===== src/rtl/wm_pkg.sv =====
// Shared definitions for the Wu-Manber dispatcher and its workers.
//   slot_state_e : per-worker slot state
//   wm_res_t     : result record {tag, match, timeout} at the default tag width
//   rr_first     : round-robin search for the first set request at/after a pointer
package wm_pkg;

  localparam int unsigned WM_DATA_W    = 160;
  localparam int unsigned WM_TAG_W     = 8;
  localparam int unsigned WM_MAX_SLOTS = 16;
  localparam int unsigned WM_SLOT_IW   = $clog2(WM_MAX_SLOTS);

  typedef enum logic [1:0] {
    IDLE = 2'd0,
    BUSY = 2'd1,
    PEND = 2'd2
  } slot_state_e;

  typedef struct packed {
    logic [WM_TAG_W-1:0] tag;
    logic                match;
    logic                timeout;
  } wm_res_t;

  // Index of the first set bit of req[n-1:0] at or after ptr, wrapping; -1 if none.
  function automatic int rr_first(input logic [WM_MAX_SLOTS-1:0] req,
                                  input int unsigned n,
                                  input int unsigned ptr);
    int sel;
    sel = -1;
    for (int unsigned k = 0; k < WM_MAX_SLOTS; k++) begin
      if (k < n) begin
        int unsigned idx;
        idx = (ptr + k) % n;
        if (sel < 0 && req[idx[WM_SLOT_IW-1:0]]) sel = int'(idx);
      end
    end
    return sel;
  endfunction

endpackage


===== src/rtl/wm_res_fifo.sv =====
// First-word-fall-through result FIFO, DEPTH a power of 2 (>= 2).
//   clk_i, rst_ni      : clock, async active-low reset
//   push_i, wdata_i    : write request/data (accepted when not full, or when popping)
//   pop_i, rdata_o     : read request / head entry
//   full_o, empty_o    : status
module wm_res_fifo
#(
  parameter int unsigned W     = 10,
  parameter int unsigned DEPTH = 4
) (
  input  logic         clk_i,
  input  logic         rst_ni,
  input  logic         push_i,
  input  logic [W-1:0] wdata_i,
  input  logic         pop_i,
  output logic [W-1:0] rdata_o,
  output logic         full_o,
  output logic         empty_o
);

  localparam int unsigned AW = (DEPTH > 1) ? $clog2(DEPTH) : 1;

  logic [W-1:0] mem_q [DEPTH];
  logic [AW:0]  wptr_q, wptr_d, rptr_q, rptr_d;
  logic         do_push, do_pop;

  assign empty_o = (wptr_q == rptr_q);
  assign full_o  = (wptr_q[AW] != rptr_q[AW]) && (wptr_q[AW-1:0] == rptr_q[AW-1:0]);
  assign do_pop  = pop_i && !empty_o;
  // A pop in the same cycle frees the slot being written, so a full FIFO may still accept.
  assign do_push = push_i && (!full_o || do_pop);
  assign rdata_o = mem_q[rptr_q[AW-1:0]];

  always_comb begin
    wptr_d = wptr_q;
    rptr_d = rptr_q;
    if (do_push) wptr_d = wptr_q + {{AW{1'b0}}, 1'b1};
    if (do_pop)  rptr_d = rptr_q + {{AW{1'b0}}, 1'b1};
  end

  always_ff @(posedge clk_i or negedge rst_ni) begin
    if (!rst_ni) begin
      wptr_q <= '0;
      rptr_q <= '0;
    end else begin
      wptr_q <= wptr_d;
      rptr_q <= rptr_d;
    end
  end

  always_ff @(posedge clk_i) begin
    if (do_push) mem_q[wptr_q[AW-1:0]] <= wdata_i;
  end

endmodule


===== src/rtl/wm_dispatch.sv =====
// Work dispatcher for the Wu-Manber search array.
//   in_valid/in_ready/in_data/in_tag : tagged payload windows from the front end
//   wk_din/wk_start                  : per-worker window and one-cycle start pulse
//   wk_done/wk_match                 : per-worker completion and match flag
//   res_valid/res_ready/res_*        : tagged results, in collection order
//   stat_pkts/stat_matches           : accepted windows / popped matching results
// rst is asynchronous, active-low.
module wm_dispatch
  import wm_pkg::*;
#(
  parameter int unsigned NUM_WORKERS = 4,
  parameter int unsigned DATA_W      = WM_DATA_W,
  parameter int unsigned TAG_W       = WM_TAG_W,
  parameter int unsigned RES_DEPTH   = 4,
  parameter int unsigned TIMEOUT     = 255
) (
  input  logic                          clk,
  input  logic                          rst,
  input  logic                          in_valid,
  output logic                          in_ready,
  input  logic [DATA_W-1:0]             in_data,
  input  logic [TAG_W-1:0]              in_tag,
  output logic [NUM_WORKERS*DATA_W-1:0] wk_din,
  output logic [NUM_WORKERS-1:0]        wk_start,
  input  logic [NUM_WORKERS-1:0]        wk_done,
  input  logic [NUM_WORKERS-1:0]        wk_match,
  output logic                          res_valid,
  input  logic                          res_ready,
  output logic [TAG_W-1:0]              res_tag,
  output logic                          res_match,
  output logic                          res_timeout,
  output logic [31:0]                   stat_pkts,
  output logic [31:0]                   stat_matches
);

  localparam int unsigned CW = (TIMEOUT > 0) ? $clog2(TIMEOUT + 1) : 1;
  localparam int unsigned PW = (NUM_WORKERS > 1) ? $clog2(NUM_WORKERS) : 1;
  localparam int unsigned RW = TAG_W + 2;

  slot_state_e                   state_q [NUM_WORKERS];
  slot_state_e                   state_d [NUM_WORKERS];
  logic [TAG_W-1:0]              tag_q   [NUM_WORKERS];
  logic [TAG_W-1:0]              tag_d   [NUM_WORKERS];
  logic [CW-1:0]                 cnt_q   [NUM_WORKERS];
  logic [CW-1:0]                 cnt_d   [NUM_WORKERS];
  logic [NUM_WORKERS-1:0]        match_q, match_d, to_q, to_d, start_q, start_d;
  logic [NUM_WORKERS*DATA_W-1:0] din_q, din_d;
  logic [PW-1:0]                 disp_ptr_q, disp_ptr_d, col_ptr_q, col_ptr_d;
  logic [31:0]                   pkts_q, pkts_d, matches_q, matches_d;

  logic [WM_MAX_SLOTS-1:0] idle_vec, pend_vec;
  int                      grant, pick;
  logic                    accept, pop, push, fifo_full, fifo_empty;
  logic [RW-1:0]           push_data, head;

  always_comb begin
    idle_vec = '0;
    pend_vec = '0;
    for (int unsigned i = 0; i < NUM_WORKERS; i++) begin
      idle_vec[i] = (state_q[i] == IDLE);
      pend_vec[i] = (state_q[i] == PEND);
    end
  end

  assign in_ready = rst && (|idle_vec);
  assign accept   = in_valid && in_ready;
  assign grant    = rr_first(idle_vec, NUM_WORKERS, 32'(disp_ptr_q));
  assign pick     = rr_first(pend_vec, NUM_WORKERS, 32'(col_ptr_q));
  assign pop      = res_valid && res_ready;
  assign push     = (pick >= 0) && (!fifo_full || pop);

  always_comb begin
    state_d    = state_q;
    tag_d      = tag_q;
    cnt_d      = cnt_q;
    match_d    = match_q;
    to_d       = to_q;
    din_d      = din_q;
    start_d    = '0;
    disp_ptr_d = disp_ptr_q;
    col_ptr_d  = col_ptr_q;
    pkts_d     = pkts_q;
    matches_d  = matches_q;
    push_data  = '0;

    for (int unsigned i = 0; i < NUM_WORKERS; i++) begin
      case (state_q[i])
        IDLE: if (accept && grant == int'(i)) begin
          state_d[i]                  = BUSY;
          tag_d[i]                    = in_tag;
          din_d[i*DATA_W +: DATA_W]   = in_data;
          start_d[i]                  = 1'b1;
          cnt_d[i]                    = '0;
        end
        BUSY: begin
          // Done takes priority over a timeout expiring on the same edge.
          if (wk_done[i]) begin
            state_d[i] = PEND;
            match_d[i] = wk_match[i];
            to_d[i]    = 1'b0;
          end else if (cnt_q[i] == CW'(TIMEOUT)) begin
            state_d[i] = PEND;
            match_d[i] = 1'b0;
            to_d[i]    = 1'b1;
          end else begin
            cnt_d[i] = cnt_q[i] + CW'(1);
          end
        end
        PEND: if (push && pick == int'(i)) begin
          state_d[i] = IDLE;
          push_data  = {tag_q[i], match_q[i], to_q[i]};
        end
        default: state_d[i] = IDLE;
      endcase
    end

    if (accept) begin
      disp_ptr_d = PW'((grant + 1) % int'(NUM_WORKERS));
      pkts_d     = pkts_q + 32'd1;
    end
    if (push) col_ptr_d = PW'((pick + 1) % int'(NUM_WORKERS));
    if (pop && head[1]) matches_d = matches_q + 32'd1;
  end

  always_ff @(posedge clk or negedge rst) begin
    if (!rst) begin
      for (int unsigned i = 0; i < NUM_WORKERS; i++) begin
        state_q[i] <= IDLE;
        tag_q[i]   <= '0;
        cnt_q[i]   <= '0;
      end
      match_q    <= '0;
      to_q       <= '0;
      start_q    <= '0;
      din_q      <= '0;
      disp_ptr_q <= '0;
      col_ptr_q  <= '0;
      pkts_q     <= '0;
      matches_q  <= '0;
    end else begin
      state_q    <= state_d;
      tag_q      <= tag_d;
      cnt_q      <= cnt_d;
      match_q    <= match_d;
      to_q       <= to_d;
      start_q    <= start_d;
      din_q      <= din_d;
      disp_ptr_q <= disp_ptr_d;
      col_ptr_q  <= col_ptr_d;
      pkts_q     <= pkts_d;
      matches_q  <= matches_d;
    end
  end

  wm_res_fifo #(
    .W     (RW),
    .DEPTH (RES_DEPTH)
  ) u_res_fifo (
    .clk_i   (clk),
    .rst_ni  (rst),
    .push_i  (push),
    .wdata_i (push_data),
    .pop_i   (pop),
    .rdata_o (head),
    .full_o  (fifo_full),
    .empty_o (fifo_empty)
  );

  assign wk_din       = din_q;
  assign wk_start     = start_q;
  assign res_valid    = !fifo_empty;
  // FIFO storage is not reset; gate the head so outputs read zero while empty.
  assign res_tag      = res_valid ? head[RW-1:2] : '0;
  assign res_match    = res_valid && head[1];
  assign res_timeout  = res_valid && head[0];
  assign stat_pkts    = pkts_q;
  assign stat_matches = matches_q;

endmodule


===== config.mk =====
export PLATFORM = asap7
export DESIGN_NAME = wm_dispatch
export DESIGN_NICKNAME = d
export VERILOG_FILES = /design/src/rtl/wm_pkg.sv /design/src/rtl/wm_res_fifo.sv /design/src/rtl/wm_dispatch.sv
export SDC_FILE = /design/constraint.sdc
export NUM_CORES = 1
export LEC_CHECK = 0
export BUFFER_PORTS_ARGS = -buffer_cell BUFx2_ASAP7_75t_R
export CAP_MARGIN = 5
export CORE_UTILIZATION = 57
export CORNER = BC
export CTS_BUF_LIST = BUFx8_ASAP7_75t_R
export CTS_CLUSTER_DIAMETER = 8
export DETAILED_ROUTE_END_ITERATION = 10
export PLACE_DENSITY = 0.84
export SYNTH_ARGS = -nofsm -noshare
export SYNTH_HDL_FRONTEND = slang
export SYNTH_SLANG_ARGS = --single-unit

===== constraint.sdc =====
# times in ps, capacitances in fF
create_clock -name clk -period 370 [get_ports clk]
set_clock_uncertainty 10 [all_clocks]
set_input_delay 0 -clock clk [delete_from_list [all_inputs] [get_ports clk]]
set_output_delay 0 -clock clk [all_outputs]
set_load 0.5 [all_outputs]

==> flow_summary.ini, run 1 <==
[run_status]
outcome = finished with violations
failed_checks = setup timing

[setup_path]
crit_fanout = 55
slowest_delay_ps = 65
crit_required_ps = 422
worstReg2RegStart = state_q[6]
critical-path-slowest-cell = DFFASRHQNx1
path_class = reg -> reg
startpoint_type = register
crit_path_cell_trace = AO33x2 > AO32x1 > OR4x2 > INVx4 > BUFx6f > AO21x1 > BUFx2
endpoint_kind = register
crit_path_start = state_q[6]
cp.arrival_ps = 441

[floorplan]
coreArea_um2 = 939.1
std_cell_rows = 113
die_w_um = 32.82
ios = 900
design.die.area_um2 = 1077
start_util_pct = 57.65
die_h_um = 32.82

[clocking]
cts_root_buffer = BUFx8
clk_latency_ps = 76
cts_buffers = 93
cts_tree = built
clockBufferDepth = 3
htreeDepth = 3
cts_sinks = 838
ctsResizeCount = 0
postCtsSetupBuffers = 0
clk_pin_slew_ps = 13

[placement]
gp_congestion = 0.6014
dp_hpwl_mm = 10.55
io_buffer_count = 899
dpl_cell_area_um2 = 644.5

[synthesis]
syn-mean-instance-area_um2 = 0.1455
syn-cell-area_um2 = 541.4
synth-async-reset-ratio_pct = 95.23
yosysUniqueCellTypes = 41
synth_area_leaders = DFFASRHQNx1 56%, AO21x1 12%, INVx1 6.4%
yosys.area.top_type = DFFASRHQNx1
synth_cells = 3721
ys_seq_area_share_pct = 58.03
ys.flop_type = DFFASRHQNx1
synth_seq_cells = 838
yosys_warnings = 1
synth_top_area_share_pct = 55.87

[sta]
setup_viol = 45
worst_slew_pin_slew_ps = 292.5
fin_setup_tns_ps = -298.8
final.setup.worst_slack_ps = -19.44
drv_slew = 0
finalCritPeriodShare_pct = 105.3
fmax_ghz = 2.568
hold_viol = 0
max_slew_margin_pct = 8.599
min_period_ps = 389.4

[worst_hold_path]
hold_start = wk_match[2]
min_path_type = in -> reg

[global_routing]
grt_pass1_wl_mm = 28.14
track_usage_pct = 21.10
grt_overflow = 0
grt_max_degree = 130
grt_pass1_vias = 45943

[final_layout]
fin_nets = 7045
fill_cells = 2667
drive_above_1_share_pct = 44.76
layout_common_cells = 2359 x BUFx2, 817 x INVx1, 798 x DFFASRHQNx1, 798 x TIEHIx1, 725 x AO21x1
n_antenna_cell = 0
mostFrequentLayoutCell = BUFx2
multi_input_area_um2 = 178.9
area_growth_pct = 43.00
regArea_um2 = 314.2
fin_area_um2 = 774.2

[route]
vias = 55687
wl_per_cell_um = 3.181
postRouteAntennaNets = 0
drc = 0
dr.pass1.iters = 5
viasPerCell = 7.718
totalWireLength_mm = 22.95
drt_iter0_markers = 1919

[pwr]
total_leakage_power_uw = 0.3703
ir_drop_mv = 8.805
total_power_uw = 19540
cellPowerDensity_nw_per_um2 = 25240

[flow_run]
drv_cap = 0
-- cell usage after synthesis, types with 2 or more instances --
| cell type | n |
|---|---|
| OAI22x1 | 3 |
| INVx2 | 2 |
| INVx1 | 788 |
| AND3x1 | 22 |
| BUFx3 | 13 |
| BUFx2 | 171 |
| AND5x1 | 3 |
| OA22x2 | 4 |
| AO211x2 | 7 |
| OR2x2 | 19 |
| AND4x1 | 17 |
| AND2x2 | 356 |
| AO22x1 | 5 |
| NAND3x1 | 2 |
| AO32x1 | 14 |
| OA21x2 | 45 |
| AOI21x1 | 12 |
| XOR2x2 | 3 |
| DFFASRHQNx1 | 798 |
| OR5x1 | 10 |
| OR3x1 | 59 |
| AO21x1 | 725 |
| DFFHQNx1 | 40 |
| OA211x2 | 26 |
| OR4x1 | 17 |
| NOR2x1 | 380 |
| AO33x2 | 2 |
| AOI22x1 | 10 |
| NOR2x2 | 2 |
| XNOR2x2 | 60 |
| OA31x2 | 2 |
| NAND2x1 | 65 |
| OAI21x1 | 28 |
| XNOR2x1 | 4 |
-- sequential cells by signal (all words and copies together) (netlist names) --
| signal | flops |
|---|---|
| cnt_q | 32 |
| stat_matches | 32 |
| wk_start | 4 |
| state_q | 8 |
| to_q | 4 |
| tag_q | 32 |
| u_res_fifo.rptr_q | 3 |
| disp_ptr_q | 2 |
| u_res_fifo.wptr_q | 3 |
| wk_din | 640 |
| col_ptr_q | 2 |
| match_q | 4 |
| u_res_fifo.mem_q | 40 |
| stat_pkts | 32 |
-- cells by family after synthesis --
group / after synthesis / synth area share (%)
AOI/OAI and AO/OA: 887 / 15.43
other: 1 / 0.008079
and+or+nand+nor: 953 / 15.61
DFF: 838 / 58.03
buffers and inverters: 975 / 8.927
xor gates and xnor gates: 67 / 1.995
-- path summary, 6_finish.rpt --
kind / end / slack (ps) / cells past startpoint
max in group asynchronous: wk_din[423] / 77 / 9
max: wk_din[536] / -19 / 7
min reg2reg: cnt_q[7] / 30 / 1
min in group asynchronous: stat_pkts[26] / 13 / 6
max reg2reg: wk_din[536] / -19 / 7
min: match_q[2] / 4 / 8
-- report_power, final --
| group | switching, µW | total, µW | leakage, µW | internal, µW |
|---|---|---|---|---|
| sequential | 1210 | 6790 | 0.0969 | 5580 |
| combinational | 4810 | 9980 | 0.255 | 5170 |
| clock | 1350 | 2780 | 0.0187 | 1420 |
-- cell type report --
class | instances | share of cell area [%]
repair buffers | 2437 | 23.35
flip-flops and latches | 838 | 40.58
clock buffers | 114 | 2.576
well taps | 283 | 1.066
clock inverters | 48 | 0.3333
multi-input cells | 1907 | 23.11
tie cells | 798 | 4.508
inverters | 790 | 4.475
-- routing by layer --
metal,track usage (%),part of all wire (%),vias up,wire [µm]
M1,-,-,16911,-
M2,40.75,20,27145,4693
M3,43.24,48,9363,11010
M4,10.06,21,2072,4764
M5,10.36,9.9,174,2272
M6,0.1721,0.63,22,144
M7,0.2477,0.30,-,68
-- what timing repair did --
action	4_1_cts	5_1_grt
endpoints found under the setup margin	0	0
endpoints found under the hold margin	1095	213
hold buffers	1153	308
-- worst max-delay path, delay by kind of cell (launching register included) --
| kind | cells | cell delay (ps) |
|---|---|---|
| AOI/OAI and AO/OA | 3 | 105 |
| buffers and inverters | 3 | 62 |
| DFF | 1 | 65 |
| and+or+nand+nor | 1 | 58 |
-- metrics by stage --
stage,setup WS [ps],instances,hold slack [ps],utilization [%]
2_1_floorplan,96.49,4518,-26.90,-
3_3_place_gp,48.63,5590,-6.487,68.63
3_5_place_dp,45.86,5590,-7.132,68.63
4_1_cts,33.58,6905,-71.68,79.98
5_1_grt,-14.50,7215,0.8033,82.44
6_report,-19.44,7215,3.997,82.44
No activity file was read; power rests on OpenSTA's default activity.
==> inputs of run 2 (changes only) <==
--- a/config.mk
+++ b/config.mk
@@ -13,6 +13,7 @@
 export CTS_CLUSTER_DIAMETER = 8
 export DETAILED_ROUTE_END_ITERATION = 10
 export PLACE_DENSITY = 0.84
+export SKIP_CTS_REPAIR_TIMING = 1
 export SYNTH_ARGS = -nofsm -noshare
 export SYNTH_HDL_FRONTEND = slang
 export SYNTH_SLANG_ARGS = --single-unit
==> run 2 against run 1 <==
Against the previous run:
- non-clock buffer count decreased by 308
- cell area down 2.9%
- largest power group unchanged
- sequential share of layout area increased by 1.2 points
- maximum frequency rose by 5.0%
- the run ends with hold timing, setup timing unresolved
- critical path depth unchanged
- critical path type unchanged
- hold slack got worse by 69 ps
- via count shrank 8.1%
- clock power down 2%
==> flow_summary.ini, run 2 (synthesis results as in run 1) <==
[global_routing]
grt_overflow = 0
grt_pass1_wl_mm = 20.75
grt_pass1_vias = 35770
grt_max_degree = 130
track_usage_pct = 15.27

[sta]
finalCritPeriodShare_pct = 100.2
hold_viol = 103
setup_viol = 1
max_slew_margin_pct = 18.80
min_period_ps = 370.7
rsz0062_at_grt = false
final.setup.worst_slack_ps = -0.7491
hold_slack_ps = -64.74
drv_slew = 0
worst_slew_pin_slew_ps = 259.9
fmax_ghz = 2.697

[final_layout]
fin_area_um2 = 751.7
post-route-util_pct = 80.05
n_antenna_cell = 0
drive_above_1_share_pct = 42.20
layout_common_cells = 2051 x BUFx2, 817 x INVx1, 798 x DFFASRHQNx1, 798 x TIEHIx1, 725 x AO21x1
fin_nets = 6737
largest_register_ffs = 640
mostFrequentLayoutCell = BUFx2
area_growth_pct = 38.85
fill_cells = 2867

[clocking]
cts_tree = built
cts_root_buffer = BUFx8
cts_buffers = 93
htreeDepth = 3
clk_latency_ps = 75
cts_sinks = 838
clockBufferDepth = 3
clk_pin_slew_ps = 13

[placement]
dp_hpwl_mm = 10.55
gp_congestion = 0.6014
dpl_cell_area_um2 = 644.5
io_buffer_count = 899

[route]
wl_per_cell_um = 2.883
wl_m2_mm = 4.428
dr.pass1.iters = 5
postRouteAntennaNets = 0
viasPerCell = 7.410
drc = 0
drt_iter0_markers = 1865
totalWireLength_mm = 19.91
wl_m4_mm = 4.098
wl_m3_mm = 9.732
vias = 51179

[setup_path]
startpoint_type = register
timing.rr.end = wk_din[192]
crit_required_ps = 429
r2r.worst_path.cells = 7
path_class = reg -> reg
cp_top_family = simple AND/OR/NAND/NOR gates
crit_fanout = 60
endpoint_kind = register
worstReg2RegStart = state_q[6]
worst-path-buf-inv = 2
r2r_slack_ps = -0.7
slowest_delay_ps = 65
critical-path-slowest-cell = DFFASRHQNx1
crit_path_cell_trace = AO33x2 > AO32x1 > OR4x2 > BUFx6f > AND2x2 > AO21x1 > BUFx2
cp.arrival_ps = 430

[run_status]
failed_checks = hold timing, setup timing
outcome = finished with violations

[worst_hold_path]
min_path_cells = 2
holdPathEnd = wk_din[131]
min_path_type = in -> reg
hold_start = in_data[131]

[floorplan]
start_util_pct = 57.65
die_h_um = 32.82
coreArea_um2 = 939.1
die_w_um = 32.82
std_cell_rows = 113
ios = 900
design.die.area_um2 = 1077

[pwr]
total_leakage_power_uw = 0.3570
cellPowerDensity_nw_per_um2 = 24830
ir_drop_mv = 7.996

[flow_run]
drv_cap = 0
run 2: changes by cell type in the layout (fill, tap and decap cells not counted), sizes merged:
cell	delta
BUF	-308
run 2: cell type report:
| cell class | count | area, µm² | area share (%) |
|---|---|---|---|
| inverter | 790 | 34.64 | 4.608 |
| clock buffer | 114 | 19.95 | 2.653 |
| timing repair buffer | 2129 | 158.4 | 21.06 |
| clock inverter | 48 | 2.581 | 0.3433 |
| tie | 798 | 34.90 | 4.643 |
| tap | 283 | 8.252 | 1.098 |
| multi-input combinational | 1907 | 178.9 | 23.80 |
| sequential | 838 | 314.2 | 41.79 |
run 2: stage by stage:
step	TNS [ps]	hold WS, ps	worst slack (ps)	power, µW	std cells
after floorplan	0	-26.90	96.49	12230	4518
after global placement	0	-6.487	48.63	14580	5590
after detailed placement	0	-7.132	45.86	14720	5590
after CTS	0	-91.01	43.61	17340	5752
after global routing	0	-68.93	5.802	18980	6907
final	-0.7491	-64.74	-0.7491	18670	6907
run 2: layer usage:
layer  track usage (%)  up-vias  share of wire [%]
M3               30.05     7775                 49
M4               7.682     1494                 21
M1                   -    16297                  -
M2               33.78    25545                 22
M5               4.360       62                8.0
M7                   0        -               0.12
M6                   0        6               0.22
run 2: worst max-delay path by stage:
stage	slack, ps	cells after the start	startpoint	endpoint
6_report	-0.7	7	state_q[6]	wk_din[192]
5_1_grt	6	6	state_q[6]	wk_din[552]
4_1_cts	44	6	state_q[6]	wk_din[214]
3_5_place_dp	46	7	u_res_fifo.rptr_q[1]	stat_matches[22]
3_3_place_gp	49	7	u_res_fifo.rptr_q[1]	stat_matches[22]
2_1_floorplan	96	7	u_res_fifo.rptr_q[1]	stat_matches[22]
run 2: report_power, final:
part / switching, µW / total [µW] / leakage, µW / internal, µW
registers: 1120 / 6700 / 0.0969 / 5580
logic: 4410 / 9240 / 0.242 / 4830
clock network: 1300 / 2720 / 0.0187 / 1420
total: 6840 / 18700 / 0.357 / 11800
==> inputs of run 3 (changes only) <==
--- a/config.mk
+++ b/config.mk
@@ -7,10 +7,11 @@
 export LEC_CHECK = 0
 export BUFFER_PORTS_ARGS = -buffer_cell BUFx2_ASAP7_75t_R
 export CAP_MARGIN = 5
+export CORE_ASPECT_RATIO = 1.25
 export CORE_UTILIZATION = 57
 export CORNER = BC
 export CTS_BUF_LIST = BUFx8_ASAP7_75t_R
-export CTS_CLUSTER_DIAMETER = 8
+export CTS_CLUSTER_DIAMETER = 50
 export DETAILED_ROUTE_END_ITERATION = 10
 export PLACE_DENSITY = 0.84
 export SKIP_CTS_REPAIR_TIMING = 1
==> run 3 against run 2 <==
Against the previous run:
- sequential cell count unchanged
- cell area about the same
- non-clock buffer count decreased by 8
- setup slack got worse by 5.1 ps
- critical endpoint is now wk_din[521]
- clock power about the same
- total power decreased by 0.43%
- largest power group unchanged
- combinational power decreased by 0.9%
- the flow finishes with violations (hold timing, slew limit, setup timing)
- core utilization decreased by 0.33 points
- via count decreased by 0.95%
- hold slack improved by 2.1 ps
==> flow_summary.ini, run 3 (synthesis results as in run 1) <==
[final_layout]
largest_register_ffs = 640
fin_nets = 6726
area_growth_pct = 38.78
post-route-util_pct = 79.72
layout_common_cells = 2054 x BUFx2, 821 x INVx1, 798 x DFFASRHQNx1, 798 x TIEHIx1, 725 x AO21x1
mostFrequentLayoutCell = BUFx2
drive_above_1_share_pct = 42.06
stdcell_count = 6934
n_antenna_cell = 0

[pwr]
cellPowerDensity_nw_per_um2 = 24740
intPower_uw = 11810
total_leakage_power_uw = 0.3550
switchingPower_uw = 6779
switching_share_pct = 36.47
ir_drop_mv = 12.34
p_comb_share_pct = 49.3
clkPwrFrac_pct = 14.6
p_seq_share_pct = 36.2

[placement]
io_buffer_count = 899
placed_cells = 5616
dp_hpwl_mm = 10.46
gp_congestion = 0.6161

[floorplan]
ios = 900
die_w_um = 29.57
die_h_um = 36.46
design.die.area_um2 = 1078
std_cell_rows = 127
coreArea_um2 = 942.5
start_util_pct = 57.44

[sta]
drv_slew = 152
hold_slack_ps = -62.66
hold_viol = 86
rsz0062_at_grt = false
max_slew_margin_pct = -23.00
finalCritPeriodShare_pct = 101.6
final.setup.worst_slack_ps = -5.844
setup_viol = 16
worst_slew_pin_slew_ps = 393.6
fmax_ghz = 2.661
min_period_ps = 375.8

[setup_path]
startpoint_type = register
slowest_delay_ps = 68
critical-path-slowest-cell = DFFASRHQNx1
crit_fanout = 68
cp_top_family = simple AND/OR/NAND/NOR gates
path_class = reg -> reg
endpoint_kind = register
crit_required_ps = 427
crit_path_cell_trace = NAND2x1 > AO33x2 > AO32x1 > OR4x2 > BUFx6f > AND2x2 > AO21x1
worst-path-buf-inv = 1
cp.arrival_ps = 433

[clocking]
htreeDepth = 3
cts_root_buffer = BUFx8
clk_pin_slew_ps = 12
cts_buffers = 90
cts_tree = built
clk_latency_ps = 74
clockBufferDepth = 3
cts_sinks = 838

[route]
drc = 0
wl_per_cell_um = 2.788
viasPerCell = 7.310
dr.pass1.iters = 6
drt_iter0_markers = 1641
postRouteAntennaNets = 0
wl_m3_mm = 9.497
totalWireLength_mm = 19.33
wl_m4_mm = 4.058
vias = 50691
wl_m2_mm = 4.440

[global_routing]
track_usage_pct = 15.22
grt_overflow = 0
grt_max_degree = 122
grt_pass1_wl_mm = 20.61
grt_pass1_vias = 35886

[run_status]
outcome = finished with violations
failed_checks = hold timing, slew limit, setup timing

[flow_run]
drv_cap = 0

[worst_hold_path]
min_path_type = in -> reg
run 3: worst paths after layout:
path / from / to / slack (ps) / cells after the start
worst max-delay path: state_q[0] / wk_din[521] / -6 / 7
worst min register to register: cnt_q[23] / cnt_q[23] / 30 / 1
worst max register to register: state_q[0] / wk_din[521] / -6 / 7
min in group asynchronous: rst / wk_din[354] / -5 / 6
worst min-delay path: in_data[97] / wk_din[97] / -63 / 2
max in group asynchronous: rst / wk_din[155] / 97 / 7
run 3: worst register-to-register path: cells and delay by family, from the launching register on:
family / cells / stage delay [ps]
buf+inv: 1 / 22
flops: 1 / 68
compound gates: 3 / 82
simple gates: 3 / 190
run 3: routing by layer:
layer / share of wire [%] / GRT usage (%) / vias to the layer above
M6: 0.47 / 0 / 22
M5: 6.3 / 4.181 / 74
M2: 23 / 34.34 / 25718
M4: 21 / 7.775 / 1170
M7: 0.16 / 0 / -
M3: 49 / 29.54 / 7428
M1: - / - / 16279
run 3: stage by stage:
| step | cell area [µm²] | setup slack, ps | total power [µW] | TNS (ps) |
|---|---|---|---|---|
| 5_1_grt | 751.4 | 5.853 | 18890 | 0 |
| 4_1_cts | 667.1 | 42.48 | 17310 | 0 |
| 6_report | 751.4 | -5.844 | 18590 | -38.28 |
| 3_3_place_gp | 644.6 | 48.36 | 14560 | 0 |
| 3_5_place_dp | 644.6 | 43.71 | 14700 | 0 |
| 2_1_floorplan | 576.3 | 96.49 | 12230 | 0 |
run 3: layout make-up:
type,instances,area (µm²)
Tap cell,318,9.273
Tie cell,798,34.90
Multi-Input combinational cell,1907,178.9
Timing Repair Buffer,2121,157.0
Inverter,790,34.64
Clock buffer,114,19.95
Fill cell,2977,191.1
Clock inverter,48,2.522
Sequential cell,838,314.2
run 3: power groups by stage:
stage | Clock (µW) | Sequential [µW] | Combinational (µW)
after floorplan | 0 | 6450 | 5770
after global placement | 0 | 6610 | 7950
after detailed placement | 0 | 6630 | 8070
after CTS | 2630 | 6580 | 8100
after global routing | 2770 | 6750 | 9370
final | 2700 | 6720 | 9160
